==> src/rtl/lab_func_pkg.sv <==
// Purpose: shared types for the sequential Boolean lab unit (function select, FSM states).
// Latency: n/a (types only).
// Backpressure: n/a (types only).
package lab_func_pkg;

   // Bitwise function applied lane by lane.
   typedef enum logic [1:0] {
      FUNC_AND  = 2'b00,
      FUNC_OR   = 2'b01,
      FUNC_XOR  = 2'b10,
      FUNC_NAND = 2'b11
   } func_sel_t;

   // Control FSM states of lab_func_seq.
   typedef enum logic [1:0] {
      IDLE = 2'b00,
      RUN  = 2'b01,
      DONE = 2'b10
   } state_t;

endpackage

==> src/rtl/lab_func_lane.sv <==
// Purpose: combinational LANES-bit slice of the selected bitwise function.
// Latency: 0 cycles (pure combinational).
// Backpressure: none; the caller sequences the slices.
module lab_func_lane
   import lab_func_pkg::*;
#(
   parameter int LANES = 2
) (
   input  logic [LANES-1:0] a,
   input  logic [LANES-1:0] b,
   input  func_sel_t        sel,
   output logic [LANES-1:0] y
);

   // Apply the selected function to one slice of the operands.
   always_comb begin
      y = '0;
      unique case (sel)
         FUNC_AND:  y = a & b;
         FUNC_OR:   y = a | b;
         FUNC_XOR:  y = a ^ b;
         FUNC_NAND: y = ~(a & b);
         default:   y = '0;
      endcase
   end

endmodule

==> src/rtl/lab_func_seq.sv <==
// Purpose: sequential bitwise AND/OR/XOR/NAND unit with sticky OR-accumulator; parity port when LAB_FUNC_PARITY_EN is defined.
// Latency: WIDTH/LANES cycles from acceptance to done_valid; one request per WIDTH/LANES+2 cycles.
// Backpressure: start_ready only in IDLE; result and done_valid held in DONE until done_ready.
module lab_func_seq
   import lab_func_pkg::*;
#(
   parameter int WIDTH = 8,
   parameter int LANES = 2
) (
   input  logic             clk,
   input  logic             rst,
   input  logic             start_valid,
   output logic             start_ready,
   input  logic [WIDTH-1:0] a,
   input  logic [WIDTH-1:0] b,
   input  logic [1:0]       sel,
   input  logic             clr,
   output logic             done_valid,
   input  logic             done_ready,
   output logic [WIDTH-1:0] f0,
   output logic [WIDTH-1:0] f1
`ifdef LAB_FUNC_PARITY_EN
   ,
   output logic             parity
`endif
);

   localparam int BEATS = WIDTH / LANES;
   localparam int CNT_W = (BEATS > 1) ? $clog2(BEATS) : 1;
   localparam logic [CNT_W-1:0] LAST_BEAT = CNT_W'(BEATS - 1);

   // Operands must split into whole beats.
   generate
      if ((LANES < 1) || (WIDTH % LANES != 0)) begin : g_bad_cfg
         $error("lab_func_seq: WIDTH (%0d) must be a multiple of LANES (%0d)", WIDTH, LANES);
      end
   endgenerate

   state_t           state;
   state_t           state_nxt;
   logic [WIDTH-1:0] a_q;
   logic [WIDTH-1:0] b_q;
   func_sel_t        sel_q;
   logic [CNT_W-1:0] cnt;
   logic [WIDTH-1:0] res_q;
   logic [WIDTH-1:0] res_full;
   logic [LANES-1:0] lane_a;
   logic [LANES-1:0] lane_b;
   logic [LANES-1:0] lane_y;
   logic             accept;
   logic             last_beat;

   // One shared lane evaluator, steered by the beat counter.
   assign lane_a = a_q[int'(cnt)*LANES +: LANES];
   assign lane_b = b_q[int'(cnt)*LANES +: LANES];

   lab_func_lane #(
      .LANES (LANES)
   ) u_lane (
      .a   (lane_a),
      .b   (lane_b),
      .sel (sel_q),
      .y   (lane_y)
   );

   // State register.
   always_ff @(posedge clk) begin
      if (rst) state <= IDLE;
      else     state <= state_nxt;
   end

   // Next-state and handshake decode; outputs depend only on the state register.
   always_comb begin
      state_nxt   = state;
      start_ready = 1'b0;
      done_valid  = 1'b0;
      accept      = 1'b0;
      last_beat   = 1'b0;
      unique case (state)
         IDLE: begin
            start_ready = 1'b1;
            accept      = start_valid;
            if (start_valid) state_nxt = RUN;
         end
         RUN: begin
            last_beat = (cnt == LAST_BEAT);
            if (cnt == LAST_BEAT) state_nxt = DONE;
         end
         DONE: begin
            done_valid = 1'b1;
            if (done_ready) state_nxt = IDLE;
         end
         default: state_nxt = IDLE;
      endcase
   end

   // Partial result with the current beat's slice merged in; complete on the last beat.
   always_comb begin
      res_full = res_q;
      res_full[int'(cnt)*LANES +: LANES] = lane_y;
   end

   // Operand latch and beat sequencing; later input changes are ignored.
   always_ff @(posedge clk) begin
      if (rst) begin
         a_q   <= '0;
         b_q   <= '0;
         sel_q <= FUNC_AND;
         cnt   <= '0;
         res_q <= '0;
      end else if (accept) begin
         a_q   <= a;
         b_q   <= b;
         sel_q <= func_sel_t'(sel);
         cnt   <= '0;
         res_q <= '0;
      end else if (state == RUN) begin
         res_q <= res_full;
         cnt   <= last_beat ? '0 : cnt + CNT_W'(1);
      end
   end

   // Published result and accumulator; clr in the completion cycle clears before OR-ing.
   always_ff @(posedge clk) begin
      if (rst) begin
         f0 <= '0;
         f1 <= '0;
      end else if (last_beat) begin
         f0 <= res_full;
         f1 <= (clr ? '0 : f1) | res_full;
      end else if (clr) begin
         f1 <= '0;
      end
   end

`ifdef LAB_FUNC_PARITY_EN
   // Parity tracks f0, updated in the same completion cycle.
   always_ff @(posedge clk) begin
      if (rst)            parity <= 1'b0;
      else if (last_beat) parity <= ^res_full;
   end
`endif

endmodule

==> config.mk <==
export PLATFORM = asap7
export DESIGN_NAME = lab_func_seq
export DESIGN_NICKNAME = d
export VERILOG_FILES = /design/src/rtl/lab_func_pkg.sv /design/src/rtl/lab_func_lane.sv /design/src/rtl/lab_func_seq.sv
export SDC_FILE = /design/constraint.sdc
export NUM_CORES = 1
export LEC_CHECK = 0
export BUFFER_PORTS_ARGS = -buffer_cell BUFx2_ASAP7_75t_R
export CAP_MARGIN = 20
export CORE_AREA = 1 1 9.5 7.6
export CORNER = TC
export CTS_CLUSTER_DIAMETER = 8
export CTS_CLUSTER_SIZE = 14
export DETAILED_ROUTE_END_ITERATION = 8
export DIE_AREA = 0 0 10.5 8.6
export GPL_TIMING_DRIVEN = 0
export PLACE_DENSITY = 0.83
export REMOVE_ABC_BUFFERS = 1
export SLEW_MARGIN = 20
export SYNTH_ARGS = -nofsm -noshare
export SYNTH_HDL_FRONTEND = slang
export SYNTH_SLANG_ARGS = --single-unit
==> constraint.sdc <==
# times in ps, capacitances in fF
create_clock -name clk -period 280 [get_ports clk]
set_input_delay 56 -clock clk [delete_from_list [all_inputs] [get_ports clk]]
set_output_delay 56 -clock clk [all_outputs]
set_load 1 [all_outputs]
==> flow_metrics.py, run 1 <==
metrics = {
    "floorplanning": {
        "start_util_pct": 53.20,
        "die_w_microns": 10.50,
        "core_sq_um": 54.59,
        "row_count": 24,
        "die-area_sq_um": 90.30,
        "die_h_microns": 8.600,
        "io-pin-count": 41,
    },
    "synthesis": {
        "synth_largest_area_cell": "DFFHQNx1",
        "postSynth.asyncResetShare_pct": 0,
        "ys_seq_area_share_pct": 44.18,
        "synthCells": 207,
        "syn-mean-instance-area_sq_um": 0.1403,
        "synth-warning-count": 1,
        "yosysMostFrequentCell": "DFFHQNx1",
        "synthDistinctLibCells": 23,
        "ys_ff_latch": 44,
        "syn_area_sq_um": 29.04,
        "synth_top_area_share_pct": 44.18,
        "synth_flop_cell": "DFFHQNx1",
        "yosys-top-cells-area": "DFFHQNx1, OA211x2, NAND2x1",
        "synthTopCellsByCount": "DFFHQNx1, NAND2x1, OA211x2",
    },
    "setup_path": {
        "crit_type": "flip-flop to flip-flop",
        "r2r_cells": 7,
        "cp_top_family": "compound AO/OA/AOI/OAI gates",
        "path_buf_inv": 1,
        "rrSetupSlack_ps": 8,
        "worstPathMaxFanout": 9,
        "end_kind": "flip-flop",
        "path_depth": 7,
        "crit_chain": "BUFx6f, AND2x2, AO211x2, AND4x1, OAI21x1, OA211x2, AO32x1",
        "cp.required_ps": 330,
        "cp_slowest_stage_delay_ps": 70,
        "slowest_stage": "DFFHQNx2",
        "start_kind": "flip-flop",
        "cp.arrival_ps": 322,
    },
    "routing": {
        "drc": 0,
        "num_vias": 1940,
        "viasPerCell": 6.510,
        "routedWlPerCell_microns": 1.587,
        "ant_nets": 0,
        "drt_iter0_markers": 23,
        "finalWirelength_microns": 473,
        "drt_pre_antenna_iters": 3,
    },
    "clock_tree": {
        "clk_pin_slew_ps": 37,
        "ctsHoldBuffers": 0,
        "numCtsBuffers": 5,
        "clkLatencyLatePin_ps": 54,
        "cts_sinks": 44,
        "cts_tree": "done",
        "clockRootBuffer": "BUFx2",
        "clock_path_buffers": 2,
        "ctsHtreeMaxLevel": 2,
    },
    "pwr": {
        "p_switching_mw": 0.08844,
        "seq_power_share_pct": 57.2,
        "power_density_mw_per_mm2": 10270,
        "worst_ir_drop_vdd_uv": 2433,
        "power_switching_share_pct": 25.32,
        "clkPwrFrac_pct": 26.5,
        "p_leak_nw": 30.08,
        "p_int_mw": 0.2608,
        "p_comb_share_pct": 16.3,
        "p_total_mw": 0.3493,
    },
    "layout": {
        "finalNetCount": 273,
        "syn_to_final_growth_pct": 17.07,
        "antennaDiodeCount": 0,
        "num-fill-cells": 318,
        "drive_gt1_share_pct": 48.00,
        "final_cell_count_no_fill": 298,
    },
    "timing": {
        "max_clock_freq_mhz": 3677,
        "rsz0062_at_grt": "false",
        "slew_viol_final": 0,
        "period_needed_ps": 272.0,
        "fin_setup_tns_ps": 0,
        "hold_viol_final": 0,
        "worst_slew_pin_slew_ps": 228.9,
        "setup_viol": 0,
        "finClkSkew_ps": 5.526,
        "fin_crit_sh_pct": 97.13,
        "relSlewSlack_pct": 28.46,
        "setup_slack_ps": 8.046,
    },
    "placed_design": {
        "place_ws_ps": -25.19,
        "place.gp.congestion": 0.4937,
        "io_buffers": 40,
        "placed_cells": 286,
        "dp_hpwl_microns": 347.1,
    },
    "global_route": {
        "grt_max_degree": 42,
        "grt.total_usage_pct": 6.783,
        "grt_first_pass_wirelength_microns": 798,
        "grt_pass1_vias": 1836,
        "grt_overflow": 0,
    },
    "flow_run": {
        "drv_cap": 0,
    },
    "hold_path": {
        "hold_class": "primary input to flip-flop",
        "hold_depth": 2,
    },
    "outcome": {
        "outcome": "finished, final reports clean",
    },
}
state kept, by name (all words and copies together), names as in the netlist:
signal	flops
a_q	8
f0	8
sel_q	2
b_q	8
cnt	2
f1	8
res_q	6
state	2
worst paths after layout:
check              start  endpoint
setup / recovery  cnt[0]  res_q[4]
hold / removal       rst  state[1]
setup reg to reg  cnt[0]  res_q[4]
hold reg to reg    f1[6]     f1[6]
timing repair:
item	in CTS	in global routing
gates cloned	0	0
setup buffers	3	2
hold endpoints to repair	0	0
pin swaps	0	1
resized for setup	3	0
setup endpoints to repair	31	4
cell usage in the layout (no fill, tap or decap):
master    count
BUFx2        46
DFFHQNx1     42
NAND2x1      27
OA211x2      26
AND2x2       23
INVx1        20
NOR2x1        9
AO211x2       8
AO32x1        8
AND3x1        6
OAI22x1       6
BUFx6f        4
BUFx3         4
INVx2         2
AOI22x1       2
AND4x1        2
OAI21x1       2
OR3x1         2
AO22x1        2
DFFHQNx2      2
NAND2x2       1
XNOR2x2       1
AOI21x1       1
AO21x1        1
OR2x2         1
OA21x2        1
BUFx10        1
cell families (layout without fill, tap and decap cells):
family | after synthesis | count (layout) | share of synthesized area [%]
flip-flops | 44 | 44 | 44.18
AO/OA/AOI/OAI | 57 | 57 | 26.86
buffers and inverters | 34 | 77 | 6.928
AND/OR/NAND/NOR | 71 | 71 | 21.49
XOR/XNOR | 1 | 1 | 0.5522
cell type report:
class                           instances  area, sq um  area share [%]
Clock buffer                            7       0.6415           1.887
Tap cell                               48        1.400           4.117
Sequential cell                        44        12.86           37.82
Inverter                               22       0.9914           2.916
Timing Repair Buffer                   48        3.849           11.32
Multi-Input combinational cell        129        14.26           41.94
layer usage:
layer	wire length (microns)	vias up	GRT usage, %
M7	0	-	0
M6	0	0	0
M3	203	101	11.84
M1	-	800	-
M4	56	24	3.465
M5	18	2	2.546
M2	194	1013	15.48
per-stage QoR:
| step | hold slack [ps] | cell area [sq um] | utilization (%) |
|---|---|---|---|
| detailed placement | 68.35 | 32.78 | 60.04 |
| finish | 9.569 | 34.00 | 62.29 |
| floorplan | 50.71 | 28.02 | - |
| global placement | 67.64 | 32.34 | 59.24 |
| CTS | 8.621 | 33.83 | 61.97 |
| global route | 7.304 | 34.00 | 62.29 |
power by group through the flow:
stage	sequential (mW)	clock, mW	combinational, mW
final	0.200	0.0924	0.0569
after global routing	0.200	0.0982	0.0598
after floorplan	0.208	0	0.0414
after CTS	0.200	0.0939	0.0566
after detailed placement	0.209	0	0.0537
after global placement	0.209	0	0.0519
(Power assumes the default switching activity.)
==> run 2: changes to the inputs <==
--- a/config.mk
+++ b/config.mk
@@ -13,7 +13,7 @@
 export CTS_CLUSTER_SIZE = 14
 export DETAILED_ROUTE_END_ITERATION = 8
 export DIE_AREA = 0 0 10.5 8.6
-export GPL_TIMING_DRIVEN = 0
+export GPL_TIMING_DRIVEN = 1
 export PLACE_DENSITY = 0.83
 export REMOVE_ABC_BUFFERS = 1
 export SLEW_MARGIN = 20
==> constraint.sdc (replaced) <==
# times in ps, capacitances in fF
create_clock -name clk -period 280 [get_ports clk]
set_input_delay 14 -clock clk [delete_from_list [all_inputs] [get_ports clk]]
set_output_delay 14 -clock clk [all_outputs]
set_load 1 [all_outputs]
==> run 2 against run 1 <==
Via count rose by 10%. Wire length increased by 12%. First-iteration DRC count fell by 4.3%. Clock power down 3.2%. Critical path depth unchanged. Fmax increased by 0.28%.
==> flow_metrics.py, run 2 (same netlist as run 1, synthesis figures left out) <==
metrics = {
    "clock_tree": {
        "cts_resized": 0,
        "ctsHoldBuffers": 24,
        "cts_tree": "done",
        "clock_path_buffers": 2,
        "cts_sinks": 44,
        "clk_pin_slew_ps": 39,
        "numCtsBuffers": 5,
        "ctsHtreeMaxLevel": 2,
        "clkLatencyLatePin_ps": 55,
        "clockRootBuffer": "BUFx2",
        "cts_setup_buffers": 0,
    },
    "routing": {
        "wl_m3_microns": 247,
        "drc": 0,
        "finalWirelength_microns": 529,
        "routedWlPerCell_microns": 1.584,
        "drt_pre_antenna_iters": 3,
        "viasPerCell": 6.407,
        "wl_m4_microns": 49,
        "wl_m2_microns": 212,
        "drt_iter0_markers": 22,
        "ant_nets": 0,
        "num_vias": 2140,
    },
    "setup_path": {
        "worstPathMaxFanout": 12,
        "end_kind": "flip-flop",
        "start_kind": "flip-flop",
        "rrSetupSlack_ps": 9,
        "r2r_cells": 7,
        "worstReg2RegEnd": "res_q[1]",
        "cp.required_ps": 334,
        "rr_startpoint": "cnt[0]",
        "crit_type": "flip-flop to flip-flop",
        "cp.arrival_ps": 325,
    },
    "layout": {
        "utilization_pct": 66.37,
        "antennaDiodeCount": 0,
        "drive_gt1_share_pct": 53.50,
        "post-route-cell-area_sq_um": 36.23,
        "layout_commonest_cell": "BUFx2",
        "syn_to_final_growth_pct": 24.75,
        "multi_input_area_sq_um": 14.20,
        "regArea_sq_um": 12.83,
        "layout_common_cells": "BUFx2, DFFHQNx1, NAND2x1",
        "final_cell_count_no_fill": 334,
        "num-fill-cells": 286,
        "finalNetCount": 308,
    },
    "floorplanning": {
        "row_count": 24,
        "die_h_microns": 8.600,
        "die-area_sq_um": 90.30,
        "core_sq_um": 54.59,
        "start_util_pct": 53.20,
        "die_w_microns": 10.50,
        "io-pin-count": 41,
    },
    "timing": {
        "slew_viol_final": 0,
        "rsz0062_at_grt": "false",
        "hold_viol_final": 0,
        "setup_slack_ps": 8.803,
        "period_needed_ps": 271.2,
        "finClkSkew_ps": 5.607,
        "fin_crit_sh_pct": 96.86,
        "worst_slew_pin_slew_ps": 99.63,
        "hold_ws_ps": 1.996,
        "setup_viol": 0,
        "relSlewSlack_pct": 68.87,
        "max_clock_freq_mhz": 3687,
        "fin_setup_tns_ps": 0,
    },
    "global_route": {
        "grt_max_degree": 29,
        "grt.total_usage_pct": 7.219,
        "grt_pass1_vias": 1984,
        "grt_first_pass_wirelength_microns": 862,
        "grt_overflow": 0,
    },
    "placed_design": {
        "dp_hpwl_microns": 369.1,
        "placed_cell_area_sq_um": 32.83,
        "place_ws_ps": 12.66,
        "place.gp.congestion": 0.5025,
        "placed_cells": 288,
        "io_buffers": 40,
    },
    "pwr": {
        "p_leak_nw": 31.63,
        "p_total_mw": 0.3528,
        "worst_ir_drop_vdd_uv": 2300,
        "power_density_mw_per_mm2": 9738,
    },
    "hold_path": {
        "hold_depth": 3,
        "holdPathEnd": "a_q[2]",
        "hp-start": "a[2]",
        "hold_class": "primary input to flip-flop",
    },
    "flow_run": {
        "drv_cap": 0,
    },
    "outcome": {
        "outcome": "finished, final reports clean",
    },
}
-- run 2: changes by cell type in the layout (fill, tap and decap cells not counted) --
cell / previous run / this run
BUFx10: 1 / 0
BUFx2: 46 / 85
BUFx4f: 0 / 1
BUFx6f: 4 / 1
DFFHQNx1: 42 / 44
DFFHQNx2: 2 / 0
NAND2x1: 27 / 28
NAND2x2: 1 / 0
-- run 2: layout make-up --
type | count | share of cell area, %
inverter | 22 | 2.736
tap | 48 | 3.863
timing repair buffer | 83 | 17.06
clock buffer | 8 | 1.730
multi-input combinational | 129 | 39.20
sequential | 44 | 35.41
-- run 2: metal layers --
layer | GRT usage, % | share of wire (%) | up-vias
M7 | 0 | 0 | -
M6 | 0 | 0 | 0
M5 | 2.454 | 3.8 | 0
M4 | 3.150 | 9.3 | 21
M3 | 13.65 | 47 | 111
M2 | 15.90 | 40 | 1137
M1 | - | - | 871
-- run 2: report_power, final --
part           internal (mW)  total (mW)  switching [mW]  leakage (nW)
clock                 0.0317      0.0894          0.0578         0.614
combinational         0.0352      0.0635          0.0282          21.2
sequential             0.193       0.200         0.00660          9.78
total                  0.260       0.353          0.0926          31.6
-- run 2: critical path, stage by stage, from the launching register on --
cell and delay [ps]:
DFFHQNx1 68, BUFx6f 27, AND2x2 22, AO211x2 25, AND4x1 35, OAI21x1 12
OA211x2 46, AO32x1 36
-- run 2: how the worst max path moves through the flow --
stage | startpoint | endpoint | depth (start not counted)
floorplan | state[1] | res_q[0] | 5
global placement | cnt[0] | res_q[2] | 7
detailed placement | cnt[0] | res_q[1] | 7
CTS | cnt[0] | res_q[1] | 7
global route | cnt[0] | res_q[1] | 7
finish | cnt[0] | res_q[1] | 7
==> run 3: changes to the inputs <==
--- a/config.mk
+++ b/config.mk
@@ -7,12 +7,14 @@
 export LEC_CHECK = 0
 export BUFFER_PORTS_ARGS = -buffer_cell BUFx2_ASAP7_75t_R
 export CAP_MARGIN = 20
-export CORE_AREA = 1 1 9.5 7.6
+export CELL_PAD_IN_SITES_DETAIL_PLACEMENT = 0
+export CELL_PAD_IN_SITES_GLOBAL_PLACEMENT = 1
+export CORE_AREA = 1 1 10.5 8.4
 export CORNER = TC
 export CTS_CLUSTER_DIAMETER = 8
 export CTS_CLUSTER_SIZE = 14
 export DETAILED_ROUTE_END_ITERATION = 8
-export DIE_AREA = 0 0 10.5 8.6
+export DIE_AREA = 0 0 11.5 9.4
 export GPL_TIMING_DRIVEN = 1
 export PLACE_DENSITY = 0.83
 export REMOVE_ABC_BUFFERS = 1
==> run 3 against run 2 <==
Non-clock buffer count up 5. Utilization down 12 points. Total power up 9.7%. Cell area up 2.5%. Clock power up 38%. Highest routed layer unchanged. First-iteration DRC count up 86%. Via count down 2.3%. Global-route usage down 1.5 points. Cell count up 3.3%. Flip-flop and latch count unchanged. Register-to-register slack better by 4 ps. Die area up 20%.
==> flow_metrics.py, run 3 (same netlist as run 1, synthesis figures left out) <==
metrics = {
    "floorplanning": {
        "io-pin-count": 41,
        "die_h_microns": 9.400,
        "start_util_pct": 42.16,
        "die-area_sq_um": 108.1,
        "row_count": 27,
        "die_w_microns": 11.50,
        "core_sq_um": 68.89,
    },
    "setup_path": {
        "cp.arrival_ps": 323,
        "end_kind": "flip-flop",
        "cp.required_ps": 336,
        "start_kind": "flip-flop",
        "crit_type": "flip-flop to flip-flop",
        "rrSetupSlack_ps": 13,
        "worstPathMaxFanout": 8,
    },
    "outcome": {
        "outcome": "finished, final reports clean",
    },
    "clock_tree": {
        "cts_sinks": 44,
        "cts_setup_buffers": 0,
        "clkLatencyLatePin_ps": 56,
        "clk_pin_slew_ps": 42,
        "clockRootBuffer": "BUFx2",
        "cts_resized": 0,
        "cts_tree": "done",
        "numCtsBuffers": 5,
        "ctsHtreeMaxLevel": 2,
        "clock_path_buffers": 2,
    },
    "placed_design": {
        "placed_cells": 294,
        "place.gp.congestion": 0.4999,
        "dp_hpwl_microns": 348.3,
        "io_buffers": 40,
        "place_ws_ps": 13.20,
        "placed_cell_area_sq_um": 33.01,
    },
    "pwr": {
        "power_density_mw_per_mm2": 10430,
        "p_leak_nw": 32.62,
        "seq_power_share_pct": 51.5,
        "p_int_mw": 0.2928,
        "p_comb_share_pct": 16.6,
        "power_switching_share_pct": 24.37,
        "p_switching_mw": 0.09437,
        "p_total_mw": 0.3872,
        "clkPwrFrac_pct": 31.9,
        "worst_ir_drop_vdd_uv": 3319,
    },
    "routing": {
        "ant_nets": 0,
        "routedWlPerCell_microns": 1.458,
        "drt_pre_antenna_iters": 3,
        "drt_iter0_markers": 41,
        "finalWirelength_microns": 503,
        "viasPerCell": 6.058,
        "num_vias": 2090,
        "drc": 0,
    },
    "layout": {
        "antennaDiodeCount": 0,
        "utilization_pct": 53.90,
        "finalNetCount": 313,
        "regArea_sq_um": 12.83,
        "multi_input_area_sq_um": 14.20,
        "drive_gt1_share_pct": 54.30,
        "layout_commonest_cell": "BUFx2",
        "syn_to_final_growth_pct": 27.86,
        "final_cell_count_no_fill": 345,
        "num-fill-cells": 375,
        "post-route-cell-area_sq_um": 37.14,
        "layout_common_cells": "BUFx2, DFFHQNx1, NAND2x1",
    },
    "timing": {
        "period_needed_ps": 267.4,
        "fin_crit_sh_pct": 95.49,
        "relSlewSlack_pct": 67.84,
        "setup_slack_ps": 12.63,
        "hold_viol_final": 0,
        "slew_viol_final": 0,
        "rsz0062_at_grt": "false",
        "fin_setup_tns_ps": 0,
        "max_clock_freq_mhz": 3740,
        "hold_ws_ps": 7.065,
        "finClkSkew_ps": 6.643,
        "worst_slew_pin_slew_ps": 102.9,
        "setup_viol": 0,
    },
    "global_route": {
        "grt.total_usage_pct": 5.757,
        "grt_overflow": 0,
        "grt_first_pass_wirelength_microns": 820,
        "grt_max_degree": 40,
        "grt_pass1_vias": 1927,
    },
    "hold_path": {
        "hold_class": "primary input to flip-flop",
    },
    "flow_run": {
        "drv_cap": 0,
    },
}
## run 3: area by class of cell
| type | count | share of cell area, % |
|---|---|---|
| Multi-Input combinational cell | 129 | 38.24 |
| Clock buffer | 8 | 2.670 |
| Tap cell | 54 | 4.240 |
| Timing Repair Buffer | 88 | 17.63 |
| Inverter | 22 | 2.670 |
| Sequential cell | 44 | 34.55 |
## run 3: final timing paths
| check | startpoint | end | depth (start not counted) |
|---|---|---|---|
| hold reg to reg | f1[6] | f1[6] | 2 |
| hold / removal | done_ready | state[1] | 5 |
| setup / recovery | cnt[0] | res_q[1] | 7 |
| setup reg to reg | cnt[0] | res_q[1] | 7 |
## run 3: repair_timing
action	4_1_cts	5_1_grt
hold buffers	24	19
endpoints found under the hold margin	28	19
setup endpoints to repair	0	0
## run 3: power groups by stage
stage / clock network, mW / registers (mW) / logic, mW
floorplan: 0 / 0.208 / 0.0414
global placement: 0 / 0.208 / 0.0539
detailed placement: 0 / 0.208 / 0.0543
CTS: 0.124 / 0.200 / 0.0598
global route: 0.130 / 0.200 / 0.0672
finish: 0.123 / 0.200 / 0.0642
## run 3: metal layers
| layer | wire length, microns | up-vias | track usage [%] | part of all wire [%] |
|---|---|---|---|---|
| M1 | - | 881 | - | - |
| M2 | 210 | 1105 | 13.26 | 42 |
| M3 | 240 | 81 | 10.98 | 48 |
| M4 | 39 | 23 | 2.453 | 7.8 |
| M5 | 13 | 0 | 1.373 | 2.6 |
| M6 | 0 | 0 | 0 | 0 |
| M7 | 0 | - | 0 | 0 |
## run 3: worst max-delay path, cell delays in order (launching register included)
cell and delay (ps):
DFFHQNx1 68, BUFx3 30, AND2x2 23, AO211x2 25
AND4x1 35, OAI21x1 12, OA211x2 44, AO32x1 33
